File: src/rtl/c7b_mem_arb.sv
// c7b_mem_arb: arbitrates the IFU and LSU onto one word-wide memory port,
// runs one memory transaction at a time, and does the byte-lane work for
// sub-word loads and stores. Misaligned LSU accesses are answered locally
// with lsu_ale and never reach memory.
//
// Handshakes: a requester raises *_req and holds it and its fields until it
// sees a one-cycle *_ack; the arbiter raises mem_req and holds it and every
// mem_* field stable until it samples mem_ack=1 at a rising clock edge.
// mem_ack is ignored whenever mem_req is low.
module c7b_mem_arb #(
  parameter int FAIR_MAX = 4
) (
  input  logic        clk,
  input  logic        reset,
  input  logic        ifu_req,
  input  logic [31:0] ifu_addr,
  output logic        ifu_ack,
  output logic [31:0] ifu_rdata,
  input  logic        lsu_req,
  input  logic        lsu_wr,
  input  logic [1:0]  lsu_size,
  input  logic        lsu_sign,
  input  logic [31:0] lsu_addr,
  input  logic [31:0] lsu_wdata,
  output logic        lsu_ack,
  output logic [31:0] lsu_rdata,
  output logic        lsu_ale,
  output logic        mem_req,
  output logic [31:0] mem_addr,
  output logic        mem_wr,
  output logic [3:0]  mem_wstrb,
  output logic [31:0] mem_wdata,
  input  logic        mem_ack,
  input  logic [31:0] mem_rdata
);

  typedef enum logic [1:0] {
    IDLE    = 2'd0,
    BUSY_IF = 2'd1,
    BUSY_LS = 2'd2,
    DONE    = 2'd3
  } state_e;

  localparam logic [3:0] FAIR_MAX_C = 4'(FAIR_MAX);

  state_e      state_q, state_d;
  logic [3:0]  fair_cnt_q, fair_cnt_d;
  logic        mem_req_q, mem_req_d;
  logic [31:0] mem_addr_q, mem_addr_d;
  logic        mem_wr_q, mem_wr_d;
  logic [3:0]  mem_wstrb_q, mem_wstrb_d;
  logic [31:0] mem_wdata_q, mem_wdata_d;
  logic [1:0]  ld_size_q, ld_size_d;
  logic        ld_sign_q, ld_sign_d;
  logic [1:0]  ld_lane_q, ld_lane_d;
  logic        ifu_ack_q, ifu_ack_d;
  logic [31:0] ifu_rdata_q, ifu_rdata_d;
  logic        lsu_ack_q, lsu_ack_d;
  logic [31:0] lsu_rdata_q, lsu_rdata_d;
  logic        lsu_ale_q, lsu_ale_d;

  logic        lsu_misaligned;
  logic [3:0]  st_strb;
  logic [31:0] st_wdata;
  logic [7:0]  ld_byte;
  logic [15:0] ld_half;
  logic [31:0] ld_data;
  logic        grant_lsu;

  // Fetch addresses are word addresses; the low bits carry no information.
  logic unused_ifu_lsb;
  assign unused_ifu_lsb = ^ifu_addr[1:0];

  // Decode the presented LSU access: alignment check, store strobes and lane replication.
  always_comb begin
    lsu_misaligned = 1'b0;
    st_strb        = 4'b0000;
    st_wdata       = 32'h0;
    case (lsu_size)
      2'd0: begin
        st_strb  = 4'b0001 << lsu_addr[1:0];
        st_wdata = {4{lsu_wdata[7:0]}};
      end
      2'd1: begin
        lsu_misaligned = lsu_addr[0];
        st_strb        = lsu_addr[1] ? 4'b1100 : 4'b0011;
        st_wdata       = {2{lsu_wdata[15:0]}};
      end
      2'd2: begin
        lsu_misaligned = |lsu_addr[1:0];
        st_strb        = 4'b1111;
        st_wdata       = lsu_wdata;
      end
      default: begin
        lsu_misaligned = 1'b1;
      end
    endcase
  end

  // Pick the addressed byte/half out of the returned word and extend it.
  always_comb begin
    ld_byte = 8'h0;
    ld_half = ld_lane_q[1] ? mem_rdata[31:16] : mem_rdata[15:0];
    ld_data = mem_rdata;
    case (ld_lane_q)
      2'd0:    ld_byte = mem_rdata[7:0];
      2'd1:    ld_byte = mem_rdata[15:8];
      2'd2:    ld_byte = mem_rdata[23:16];
      default: ld_byte = mem_rdata[31:24];
    endcase
    case (ld_size_q)
      2'd0:    ld_data = {{24{ld_sign_q & ld_byte[7]}}, ld_byte};
      2'd1:    ld_data = {{16{ld_sign_q & ld_half[15]}}, ld_half};
      default: ld_data = mem_rdata;
    endcase
  end

  // The LSU wins a contested cycle until it has taken FAIR_MAX grants in a row.
  assign grant_lsu = lsu_req && (!ifu_req || (fair_cnt_q != FAIR_MAX_C));

  // Next-state, fairness counter, memory fields and registered responses.
  always_comb begin
    state_d     = state_q;
    fair_cnt_d  = fair_cnt_q;
    mem_req_d   = mem_req_q;
    mem_addr_d  = mem_addr_q;
    mem_wr_d    = mem_wr_q;
    mem_wstrb_d = mem_wstrb_q;
    mem_wdata_d = mem_wdata_q;
    ld_size_d   = ld_size_q;
    ld_sign_d   = ld_sign_q;
    ld_lane_d   = ld_lane_q;
    ifu_ack_d   = 1'b0;
    ifu_rdata_d = 32'h0;
    lsu_ack_d   = 1'b0;
    lsu_rdata_d = 32'h0;
    lsu_ale_d   = 1'b0;
    case (state_q)
      IDLE: begin
        if (grant_lsu) begin
          if (lsu_misaligned) begin
            // Trapped locally: no memory cycle and no effect on fairness.
            state_d   = DONE;
            lsu_ack_d = 1'b1;
            lsu_ale_d = 1'b1;
          end else begin
            state_d     = BUSY_LS;
            fair_cnt_d  = ifu_req ? (fair_cnt_q + 4'd1) : 4'd0;
            mem_req_d   = 1'b1;
            mem_addr_d  = {lsu_addr[31:2], 2'b00};
            mem_wr_d    = lsu_wr;
            mem_wstrb_d = lsu_wr ? st_strb : 4'b0000;
            mem_wdata_d = lsu_wr ? st_wdata : 32'h0;
            ld_size_d   = lsu_size;
            ld_sign_d   = lsu_sign;
            ld_lane_d   = lsu_addr[1:0];
          end
        end else if (ifu_req) begin
          state_d     = BUSY_IF;
          fair_cnt_d  = 4'd0;
          mem_req_d   = 1'b1;
          mem_addr_d  = {ifu_addr[31:2], 2'b00};
          mem_wr_d    = 1'b0;
          mem_wstrb_d = 4'b0000;
          mem_wdata_d = 32'h0;
        end
      end
      BUSY_IF: begin
        if (mem_ack) begin
          state_d     = DONE;
          mem_req_d   = 1'b0;
          mem_addr_d  = 32'h0;
          mem_wr_d    = 1'b0;
          mem_wstrb_d = 4'b0000;
          mem_wdata_d = 32'h0;
          ifu_ack_d   = 1'b1;
          ifu_rdata_d = mem_rdata;
        end
      end
      BUSY_LS: begin
        if (mem_ack) begin
          state_d     = DONE;
          mem_req_d   = 1'b0;
          mem_addr_d  = 32'h0;
          mem_wr_d    = 1'b0;
          mem_wstrb_d = 4'b0000;
          mem_wdata_d = 32'h0;
          lsu_ack_d   = 1'b1;
          lsu_rdata_d = mem_wr_q ? 32'h0 : ld_data;
        end
      end
      default: begin
        // One dead cycle so the requester can drop or change its request.
        state_d = IDLE;
      end
    endcase
  end

  // State and output registers; reset returns to IDLE with every output low.
  always_ff @(posedge clk) begin
    if (reset) begin
      state_q     <= IDLE;
      fair_cnt_q  <= 4'd0;
      mem_req_q   <= 1'b0;
      mem_addr_q  <= 32'h0;
      mem_wr_q    <= 1'b0;
      mem_wstrb_q <= 4'b0000;
      mem_wdata_q <= 32'h0;
      ld_size_q   <= 2'd0;
      ld_sign_q   <= 1'b0;
      ld_lane_q   <= 2'd0;
      ifu_ack_q   <= 1'b0;
      ifu_rdata_q <= 32'h0;
      lsu_ack_q   <= 1'b0;
      lsu_rdata_q <= 32'h0;
      lsu_ale_q   <= 1'b0;
    end else begin
      state_q     <= state_d;
      fair_cnt_q  <= fair_cnt_d;
      mem_req_q   <= mem_req_d;
      mem_addr_q  <= mem_addr_d;
      mem_wr_q    <= mem_wr_d;
      mem_wstrb_q <= mem_wstrb_d;
      mem_wdata_q <= mem_wdata_d;
      ld_size_q   <= ld_size_d;
      ld_sign_q   <= ld_sign_d;
      ld_lane_q   <= ld_lane_d;
      ifu_ack_q   <= ifu_ack_d;
      ifu_rdata_q <= ifu_rdata_d;
      lsu_ack_q   <= lsu_ack_d;
      lsu_rdata_q <= lsu_rdata_d;
      lsu_ale_q   <= lsu_ale_d;
    end
  end

  assign ifu_ack   = ifu_ack_q;
  assign ifu_rdata = ifu_rdata_q;
  assign lsu_ack   = lsu_ack_q;
  assign lsu_rdata = lsu_rdata_q;
  assign lsu_ale   = lsu_ale_q;
  assign mem_req   = mem_req_q;
  assign mem_addr  = mem_addr_q;
  assign mem_wr    = mem_wr_q;
  assign mem_wstrb = mem_wstrb_q;
  assign mem_wdata = mem_wdata_q;

endmodule
File: config.mk
export PLATFORM = ihp-sg13g2
export DESIGN_NAME = c7b_mem_arb
export DESIGN_NICKNAME = d
export VERILOG_FILES = /design/src/rtl/c7b_mem_arb.sv
export SDC_FILE = /design/constraint.sdc
export NUM_CORES = 1
export LEC_CHECK = 0
export ABC_AREA = 1
export BUFFER_PORTS_ARGS = -buffer_cell sg13g2_buf_2
export CAP_MARGIN = 20
export CORE_MARGIN = 35
export CORE_UTILIZATION = 38
export DETAILED_ROUTE_END_ITERATION = 8
export SYNTH_ARGS = -nofsm -noshare
export SYNTH_HDL_FRONTEND = slang
export SYNTH_SLANG_ARGS = --single-unit
File: constraint.sdc
create_clock -name clk -period 2 [get_ports clk]
set_clock_uncertainty 0.1 [all_clocks]
set_input_delay 0.4 -clock clk [delete_from_list [all_inputs] [get_ports clk]]
set_output_delay 0.4 -clock clk [all_outputs]
set_load 0.05 [all_outputs]
; Word level (Yosys, flattened, before mapping)
; Cells that the tools add are included.
[classes]
n_addsub = 1
n_eq_ne = 12
shifts = 1
mux = 44
bitwise_logic = 7
reduce_logical = 19
[ops]
columns = operator, count
row1 = $mux 32, 8
row2 = $pmux 32 s2, 3
row3 = $pmux 32 s3, 1
row4 = $mux 4, 9
row5 = $pmux 8 s3, 1
row6 = $mux 16, 1
row7 = $pmux 4 s3, 1
row8 = $mux 1, 11
row9 = $eq 2x1->1 const B, 4
row10 = $logic_not 2->1, 4
row11 = $pmux 4 s2, 1
row12 = $reduce_or 2->1, 4
row13 = $eq 2x2->1 const B, 3
row14 = $mux 2, 3
row15 = $ne 3x3->1 const B, 2
row16 = $pmux 1 s2, 3
row17 = $reduce_and 3->1, 2
row18 = $not 1->1, 5
row19 = $add 4x1->4 const B, 1
row20 = $ne 4x3->1 const B, 1
row21 = $pmux 2 s2, 1
row22 = $reduce_and 4->1, 1
row23 = $reduce_bool 2->1, 2
row24 = $reduce_or 4->1, 1
row25 = 10 further kinds, 11
[word_totals]
regBits = 148
in_bits = 137
output_inout_bits = 137
word_cells = 99

; Logic depth before layout (Yosys ltp)
; Gate-level depths: netlist of run 1.
[depth]
word_depth = 6
depth_mapped = 12
depth_no_buf = 10

; Worst setup path before layout of run 1
; No wires, ideal clock.
[synth_path]
kind = input to register
startpoint = input lsu_req
endpoint = register mem_wdata_q[19] (netlist: mem_wdata[19])
setup_time_ps = 128
arrival_ps = 1155
t_required_ps = 1772
slack_ps = 616
stages = 8
n_path_buf = 3
cell_sequence = buf_4 nor2b_2 nand3_1 nand2_2 buf_8 buf_8 nand2_1 a21oi_2
[synth_via]
elab_chain_len = 3
word_cells_on_any_way = 6
cone_classes = eq/ne: 2 / mux: 2 / reduce/logical: 2
[synth_lines]
columns = item, line
row1 = start: declaration, 19  ; input logic lsu_req,
row2 = $logic_and 1x1->1 *, 119  ; assign grant_lsu = lsu_req && (!ifu_req || (fair_cnt_q != FAIR_MAX_C));
row3 = $ne 3x3->1 (no source line) / $mux 32 (equally long branches), --
row4 = $reduce_and 4->1 (no source line) / $pmux 32 s2 (equally long branches), --
row5 = end signal: assignment, 224  ; mem_wdata_q <= mem_wdata_d;
row6 = end: declaration, 52  ; logic [31:0] mem_wdata_q, mem_wdata_d;
; Mark *: on every way between the ends. The rest lies on a longest branch, timed or not.
; A chain may end at the register's enable or synchronous reset.

; Final worst setup path of run 1
[layout_path]
startpoint = register fair_cnt_q[0]
endpoint = register mem_wdata_q[5] (netlist: mem_wdata[5])
[layout_via]
elab_chain_len = 5
word_cells_on_any_way = 8
cone_classes = eq/ne: 3 / mux: 2 / reduce/logical: 3
[layout_lines]
columns = item, line
row1 = start: declaration, 47  ; logic [3:0] fair_cnt_q, fair_cnt_d;
row2 = start signal: assignment, 219  ; fair_cnt_q <= fair_cnt_d;
row3 = $ne 4x3->1 *, 119
row4 = $logic_or 1x1->1 *, 119
row5 = $logic_and 1x1->1 *, 119
row6 = $ne 3x3->1 (no source line) / $mux 32 (equally long branches), --
row7 = $reduce_and 4->1 (no source line) / $pmux 32 s2 (equally long branches), --
; Marked as above.

==> qor.yml, run 1 <==
status:
  status: "finished, violations left"
  violations: "max-fanout violations"
timing:
  maxSlewViolCount: 0
  rsz0062_at_grt: "no"
  fanout_violations: 1
  min_period_ns: 1.560
  hold_viol: 0
  setup_viol: 0
  setup_tns_ns: 0
  fin_crit_sh_pct: 77.98
  fmax_ghz: 0.6412
  setup_slack_ns: 0.4403
  worstMarginPinSlew_ns: 0.3852
  slew_headroom_pct: 84.64
synthesis:
  ys_seq_elements: 146
  synth_compound_area_share_pct: 13.43
  synth-xor-area-share_pct: 0.1056
  synth_comb_area_leader: "simple AND/OR/NAND/NOR gates"
  avgSynthCellArea_um2: 15.68
  synth_cell_types: 29
  muxShareOfSynthArea_pct: 0
  synth_area_um2: 13750
  synth_warnings: 1
  synthCells: 877
  ys_seq_area_share_pct: 52.02
  yosys.area_share.simple_pct: 25.61
clocking:
  clock-sinks: 146
  htree_levels: 5
  path_clk_slew_ns: 0.03
  cts_resized: 0
  cts_made_buffers: 49
  clk_path_buf_depth: 3
  tritoncts: "done"
  cts_setup_buffers: 0
  insertion_delay_ns: 0.37
  root_buffer: "buf_8"
  cts_hold_buf: 0
power_and_ir_drop:
  pwr-share-seq_pct: 46.0
  p_comb_share_pct: 17.7
  intPower_mw: 7.171
  p_switching_mw: 2.281
  ir_drop_mv: 10.87
  switching_share_pct: 24.13
  p_leak_nw: 1124
  fin_total_pwr_mw: 9.453
  p_clk_share_pct: 36.3
  power.density_nw_per_um2: 505.8
place:
  preCtsSetupSlack_ns: 0.1806
  port_buffers: 269
  gp_congestion: 0.5949
  hpwl_um: 32380
die:
  dieArea_um2: 67720
  tapCellCount: 0
  die_x_um: 260.2
  pin_count: 274
  num_rows: 49
  start_util_pct: 39.06
  core_area_um2: 35210
  die_h_um: 260.2
cells_and_area:
  nNetsFinal: 1504
  area_growth_pct: 35.90
  final_cell_mix: "279 x buf_2, 175 x nand2_1, 146 x dfrbpq_1, 146 x tiehi, 89 x a21oi_1"
  diodes: 0
  drive_above_1_share_pct: 31.25
  multi_input_area_um2: 5383
  seq_area_um2: 7152
  fill_cells: 2106
  final_common_cell: "buf_2"
route:
  drtIter0Drc: 357
  ant_nets: 0
  viasPerCell: 5.054
  drc_errors: 0
  first_pass_iters: 4
  wl_per_cell_um: 27.74
  vias: 6970
  routed_wl_um: 38250
setup_path:
  cp_max_fo: 8
  crit_path_end_kind: "register"
  crit_type: "reg -> reg"
  arrival_ns: 1.70
  required_ns: 2.14
  reg2reg_slack_ns: 0.44
  startpoint_type: "register"
global_routing:
  grt_max_degree: 17
  grt_pass1_wl_um: 55480
  grtUsageTotal_pct: 7.365
  grt_antenna_before_repair: 0
  grt_overflow: 0
  grt_pass1_vias: 7262
hold_path:
  hold_class: "in -> reg"
flow_run:
  max_cap_viol_count: 0
==> power by group through the flow <==
stage / sequential, mW / clock, mW / combinational, mW
after floorplan: 4.69 / 0 / 1.05
after global placement: 4.38 / 0 / 1.68
after detailed placement: 4.38 / 0 / 1.69
after CTS: 4.35 / 3.48 / 1.70
after global routing: 4.36 / 3.64 / 1.85
final: 4.35 / 3.43 / 1.68
==> metrics by stage <==
stage          area, um2  cells  utilization (%)  hold slack, ns
3_3_place_gp       17110   1316            48.59          0.1897
4_1_cts            18690   1379            53.08         0.06029
3_5_place_dp       17110   1316            48.59          0.1929
2_1_floorplan      14810   1023                -          0.1819
6_report           18690   1379            53.08         0.09693
5_1_grt            18690   1379            53.08         0.05906
==> cell families (layout without fill, tap and decap cells) <==
family                    after synthesis  after routing
other                                   2            148
buffers and inverters                 131            487
AOI/OAI and AO/OA                     182            182
and+or+nand+nor                       415            415
DFF                                   146            146
xor gates and xnor gates                1              1
==> critical path, cell delays in order (launching register included) <==
cell and delay [ns]:
dfrbpq_1 0.21, nor2_2 0.06, nor2b_1 0.08, nor2b_2 0.11, nand3_1 0.19, nand2_2 0.13, buf_2 0.18, buf_1 0.20
nand2_1 0.08, a21oi_1 0.09
==> cells in the mapped netlist <==
library cell  instances  share of area, %
or3_1                 1             0.092
a22oi_1              21               1.7
nor2b_2               2              0.18
buf_2                13              0.86
nand3_1              22               1.5
inv_4                 2              0.16
buf_1                25               1.3
buf_4                 9              0.95
tiehi                 1             0.053
nand2_1             175               9.2
tielo                 1             0.053
nand2_2              63               5.0
xnor2_1               1              0.11
nor4_1                1             0.079
nor2b_1              56               3.7
inv_1                68               2.7
inv_2                 1             0.053
a221oi_1              2              0.21
and2_1                1             0.066
nor2_1               34               1.8
a21oi_2              27               2.9
o21ai_1              43               2.8
buf_8                10               1.7
nand2b_1              9              0.59
a21oi_1              89               5.9
nor3_1               46               3.0
buf_16                3              0.99
nor2_2                5              0.40
dfrbpq_1            146                52
==> flip-flops by register name, indices dropped and copies added (netlist names), 2 cells and up <==
signal      cells
fair_cnt_q      4
ifu_rdata      32
ld_lane_q       2
ld_size_q       2
lsu_rdata      32
mem_addr       30
mem_wdata      32
mem_wstrb       4
state_q         2
==> worst paths after layout <==
check / start / to / depth (start not counted)
setup / recovery: fair_cnt_q[0] / mem_wdata[5] / 9
hold / removal: mem_rdata[5] / ifu_rdata[5] / 2
setup reg to reg: fair_cnt_q[0] / mem_wdata[5] / 9
hold reg to reg: mem_addr[30] / mem_addr[30] / 2
==> final cells by class <==
cell class	instances	area share, %
Sequential cell	146	38.27
Multi-Input combinational cell	598	28.81
Timing Repair Buffer	353	16.58
Clock buffer	49	8.049
Tie cell	148	5.748
Inverter	71	2.136
Clock inverter	14	0.4078
==> per-layer routing <==
| layer | up-vias | track usage, % | routed length [um] |
|---|---|---|---|
| Metal1 | 3787 | - | - |
| Metal2 | 3047 | 18.06 | 20340 |
| Metal3 | 136 | 11.94 | 17020 |
| Metal4 | 0 | 0.07465 | 882 |
| Metal5 | - | 0 | 0 |
(Power assumes the default switching activity.)
==> run 2: changes to the inputs <==
==> constraint.sdc (replaced) <==
create_clock -name clk -period 1.5 [get_ports clk]
set_clock_uncertainty 0.1 [all_clocks]
set_input_delay 0.3 -clock clk [delete_from_list [all_inputs] [get_ports clk]]
set_output_delay 0.3 -clock clk [all_outputs]
set_load 0.05 [all_outputs]
==> run 2 against run 1 <==
Count of clock-buffer cells in the layout unchanged. Non-clock buffer count up 54. Critical endpoint is now lsu_rdata[30]. Critical path type is now in -> reg. First-iteration DRC count increased by 8.7%. Combinational power rose by 46%. Die area did not move. Final area up 4.4%. Setup slack worse by 0.39 ns. Register-to-register slack lost 0.32 ns. The run still ends with max-fanout violations unresolved. Largest power group unchanged.
==> qor.yml, run 2 (synthesized netlist as in run 1, its figures left out) <==
cells_and_area:
  area_growth_pct: 41.92  # was 35.90%
  final_cell_mix: "289 x buf_2, 175 x nand2_1, 146 x dfrbpq_1, 146 x tiehi, 89 x a21oi_1"  # was 279 x buf_2, 175 x nand2_1, 146 x dfrbpq_1, 146 x tiehi, 89 x a21oi_1
  stdcell_count: 1433  # was 1379
  nNetsFinal: 1558  # was 1504
  fill_cells: 1988  # was 2106
  final_common_cell: "buf_2"  # unchanged
  drive_above_1_share_pct: 31.61  # was 31.25%
  diodes: 0  # unchanged
place:
  dpl.cell_count: 1334  # was 1316
  hpwl_um: 32560  # was 32380 um
  port_buffers: 269  # unchanged
  gp_congestion: 0.5934  # was 0.5949
  preCtsSetupSlack_ns: 0.01597  # was 0.1806 ns
global_routing:
  grt_pass1_vias: 7503  # was 7262
  grt_overflow: 0  # unchanged
  grt_max_degree: 17  # unchanged
  grt_pass1_wl_um: 57780  # was 55480 um
  grtUsageTotal_pct: 7.620  # was 7.365%
  grt_antenna_before_repair: 0  # unchanged
route:
  ant_nets: 0  # unchanged
  viasPerCell: 5.098  # was 5.054
  wl_per_cell_um: 27.82  # was 27.74 um
  routed_wl_um: 39860  # was 38250 um
  vias: 7305  # was 6970
  first_pass_iters: 4  # unchanged
  top_layer: "Metal5"  # was Metal4
  drtIter0Drc: 388  # was 357
  drc_errors: 0  # unchanged
  wl_metal4_um: 995  # was 882 um
  wl_metal2_um: 21210  # was 20340 um
  wl_metal3_um: 17630  # was 17020 um
timing:
  setup_slack_ns: 0.04762  # was 0.4403 ns
  worstMarginPinSlew_ns: 0.2714  # was 0.3852 ns
  fmax_ghz: 0.6885
  fin_crit_sh_pct: 96.83
  hold_viol: 0  # unchanged
  fanout_violations: 1  # unchanged
  setup_viol: 0  # unchanged
  min_period_ns: 1.452
  slew_headroom_pct: 89.18  # was 84.64%
  maxSlewViolCount: 0  # unchanged
clocking:
  tritoncts: "done"  # unchanged
  path_clk_slew_ns: 0.03  # about the same
  root_buffer: "buf_8"  # unchanged
  insertion_delay_ns: 0.37  # about the same
  htree_levels: 5  # unchanged
  clk_path_buf_depth: 3  # unchanged
  clock-sinks: 146  # unchanged
  cts_made_buffers: 49  # unchanged
setup_path:
  required_ns: 1.65  # was 2.14 ns
  startpoint_type: "primary input"  # was register
  worst_path_max_delay_cell: "dlygate4sd3_1"  # was dfrbpq_1
  startpoint: "mem_rdata[23]"  # was fair_cnt_q[0]
  cp_max_fo: 8  # unchanged
  timing.critical_path.cells: "dlygate4sd3_1, buf_2, nand2_1, o21ai_1, nand3_1, nand2_1, o21ai_1, buf_2, buf_4, a21oi_1"  # was nor2_2, nor2b_1, nor2b_2, nand3_1, nand2_2, buf_2, buf_1, nand2_1, a21oi_1
  slowest_delay_ns: 0.40  # was 0.21 ns
  crit_type: "in -> reg"  # was reg -> reg
  arrival_ns: 1.60  # was 1.70 ns
  crit_path_end_kind: "register"  # unchanged
  timing.rr.start: "state_q[1]"  # was fair_cnt_q[0]
die:
  pin_count: 274  # unchanged
  tapCellCount: 0  # unchanged
  die_x_um: 260.2  # unchanged
  core_area_um2: 35210  # unchanged
  die_h_um: 260.2  # unchanged
  num_rows: 49  # unchanged
  dieArea_um2: 67720  # unchanged
  start_util_pct: 39.06  # unchanged
power_and_ir_drop:
  power.density_nw_per_um2: 660.1  # was 505.8 nW/um2
  p_leak_nw: 1106  # was 1124 nW
  ir_drop_mv: 12.70  # was 10.87 mV
hold_path:
  hp-start: "lsu_addr[0]"  # was mem_rdata[5]
  hold_class: "in -> reg"  # unchanged
status:
  violations: "max-fanout violations"  # unchanged
  status: "finished, violations left"  # unchanged
flow_run:
  max_cap_viol_count: 0  # unchanged
==> run 2: changes by cell type in the layout (fill, tap and decap cells not counted), sizes merged <==
cell | before | now
dlygate4sd3 | 0 | 34
buf | 402 | 422
==> run 2: critical path, delay by kind of cell <==
| family | cells | cell delay [ns] |
|---|---|---|
| AOI/OAI and AO/OA | 3 | 0.29 |
| and+or+nand+nor | 3 | 0.18 |
| buffers and inverters | 4 | 0.82 |
==> run 2: final cells by class <==
class | instances | area, um2 | share of cell area, %
clock inverters | 14 | 76.20 | 0.3905
tie cells | 148 | 1074 | 5.504
clock buffers | 49 | 1504 | 7.707
repair buffers | 407 | 3925 | 20.11
flip-flops and latches | 146 | 7152 | 36.65
multi-input cells | 598 | 5383 | 27.58
inverters | 71 | 401.0 | 2.055
==> run 2: timing repair <==
item	in CTS	in global routing
hold endpoints to repair	40	0
endpoints found under the setup margin	0	25
setup buffers	0	2
hold buffers	34	0
gates resized for setup	0	2
==> run 2: final timing paths <==
path / endpoint / slack [ns] / cells past startpoint
worst max-delay path: lsu_rdata[30] / 0.05 / 10
worst max register to register: mem_wdata[23] / 0.12 / 8
worst min-delay path: ld_lane_q[0] / 0.06 / 3
worst min register to register: mem_addr[28] / 0.20 / 2
==> run 2: per-stage QoR <==
step	TNS [ns]	util, %	total power, mW	area [um2]	hold WS [ns]
finish	0	55.43	12.88	19520	0.05722
global route	-0.0002786	55.43	13.41	19520	0.05793
CTS	0	55.38	12.96	19500	0.03483
detailed placement	0	49.31	8.253	17360	0.1930
global placement	0	49.31	8.224	17360	0.1890
floorplan	0	-	7.656	14810	0.1819
==> run 2: routing by layer <==
layer   vias up  track usage, %
Metal5        -               0
Metal4        4         0.09953
Metal3      163           12.16
Metal2     3241           18.89
Metal1     3897               -
==> run 2: where the power goes <==
part | internal, mW | switching (mW)
clock network | 3.19 | 1.43
registers | 5.69 | 0.110
logic | 0.867 | 1.60
total | 9.75 | 3.14
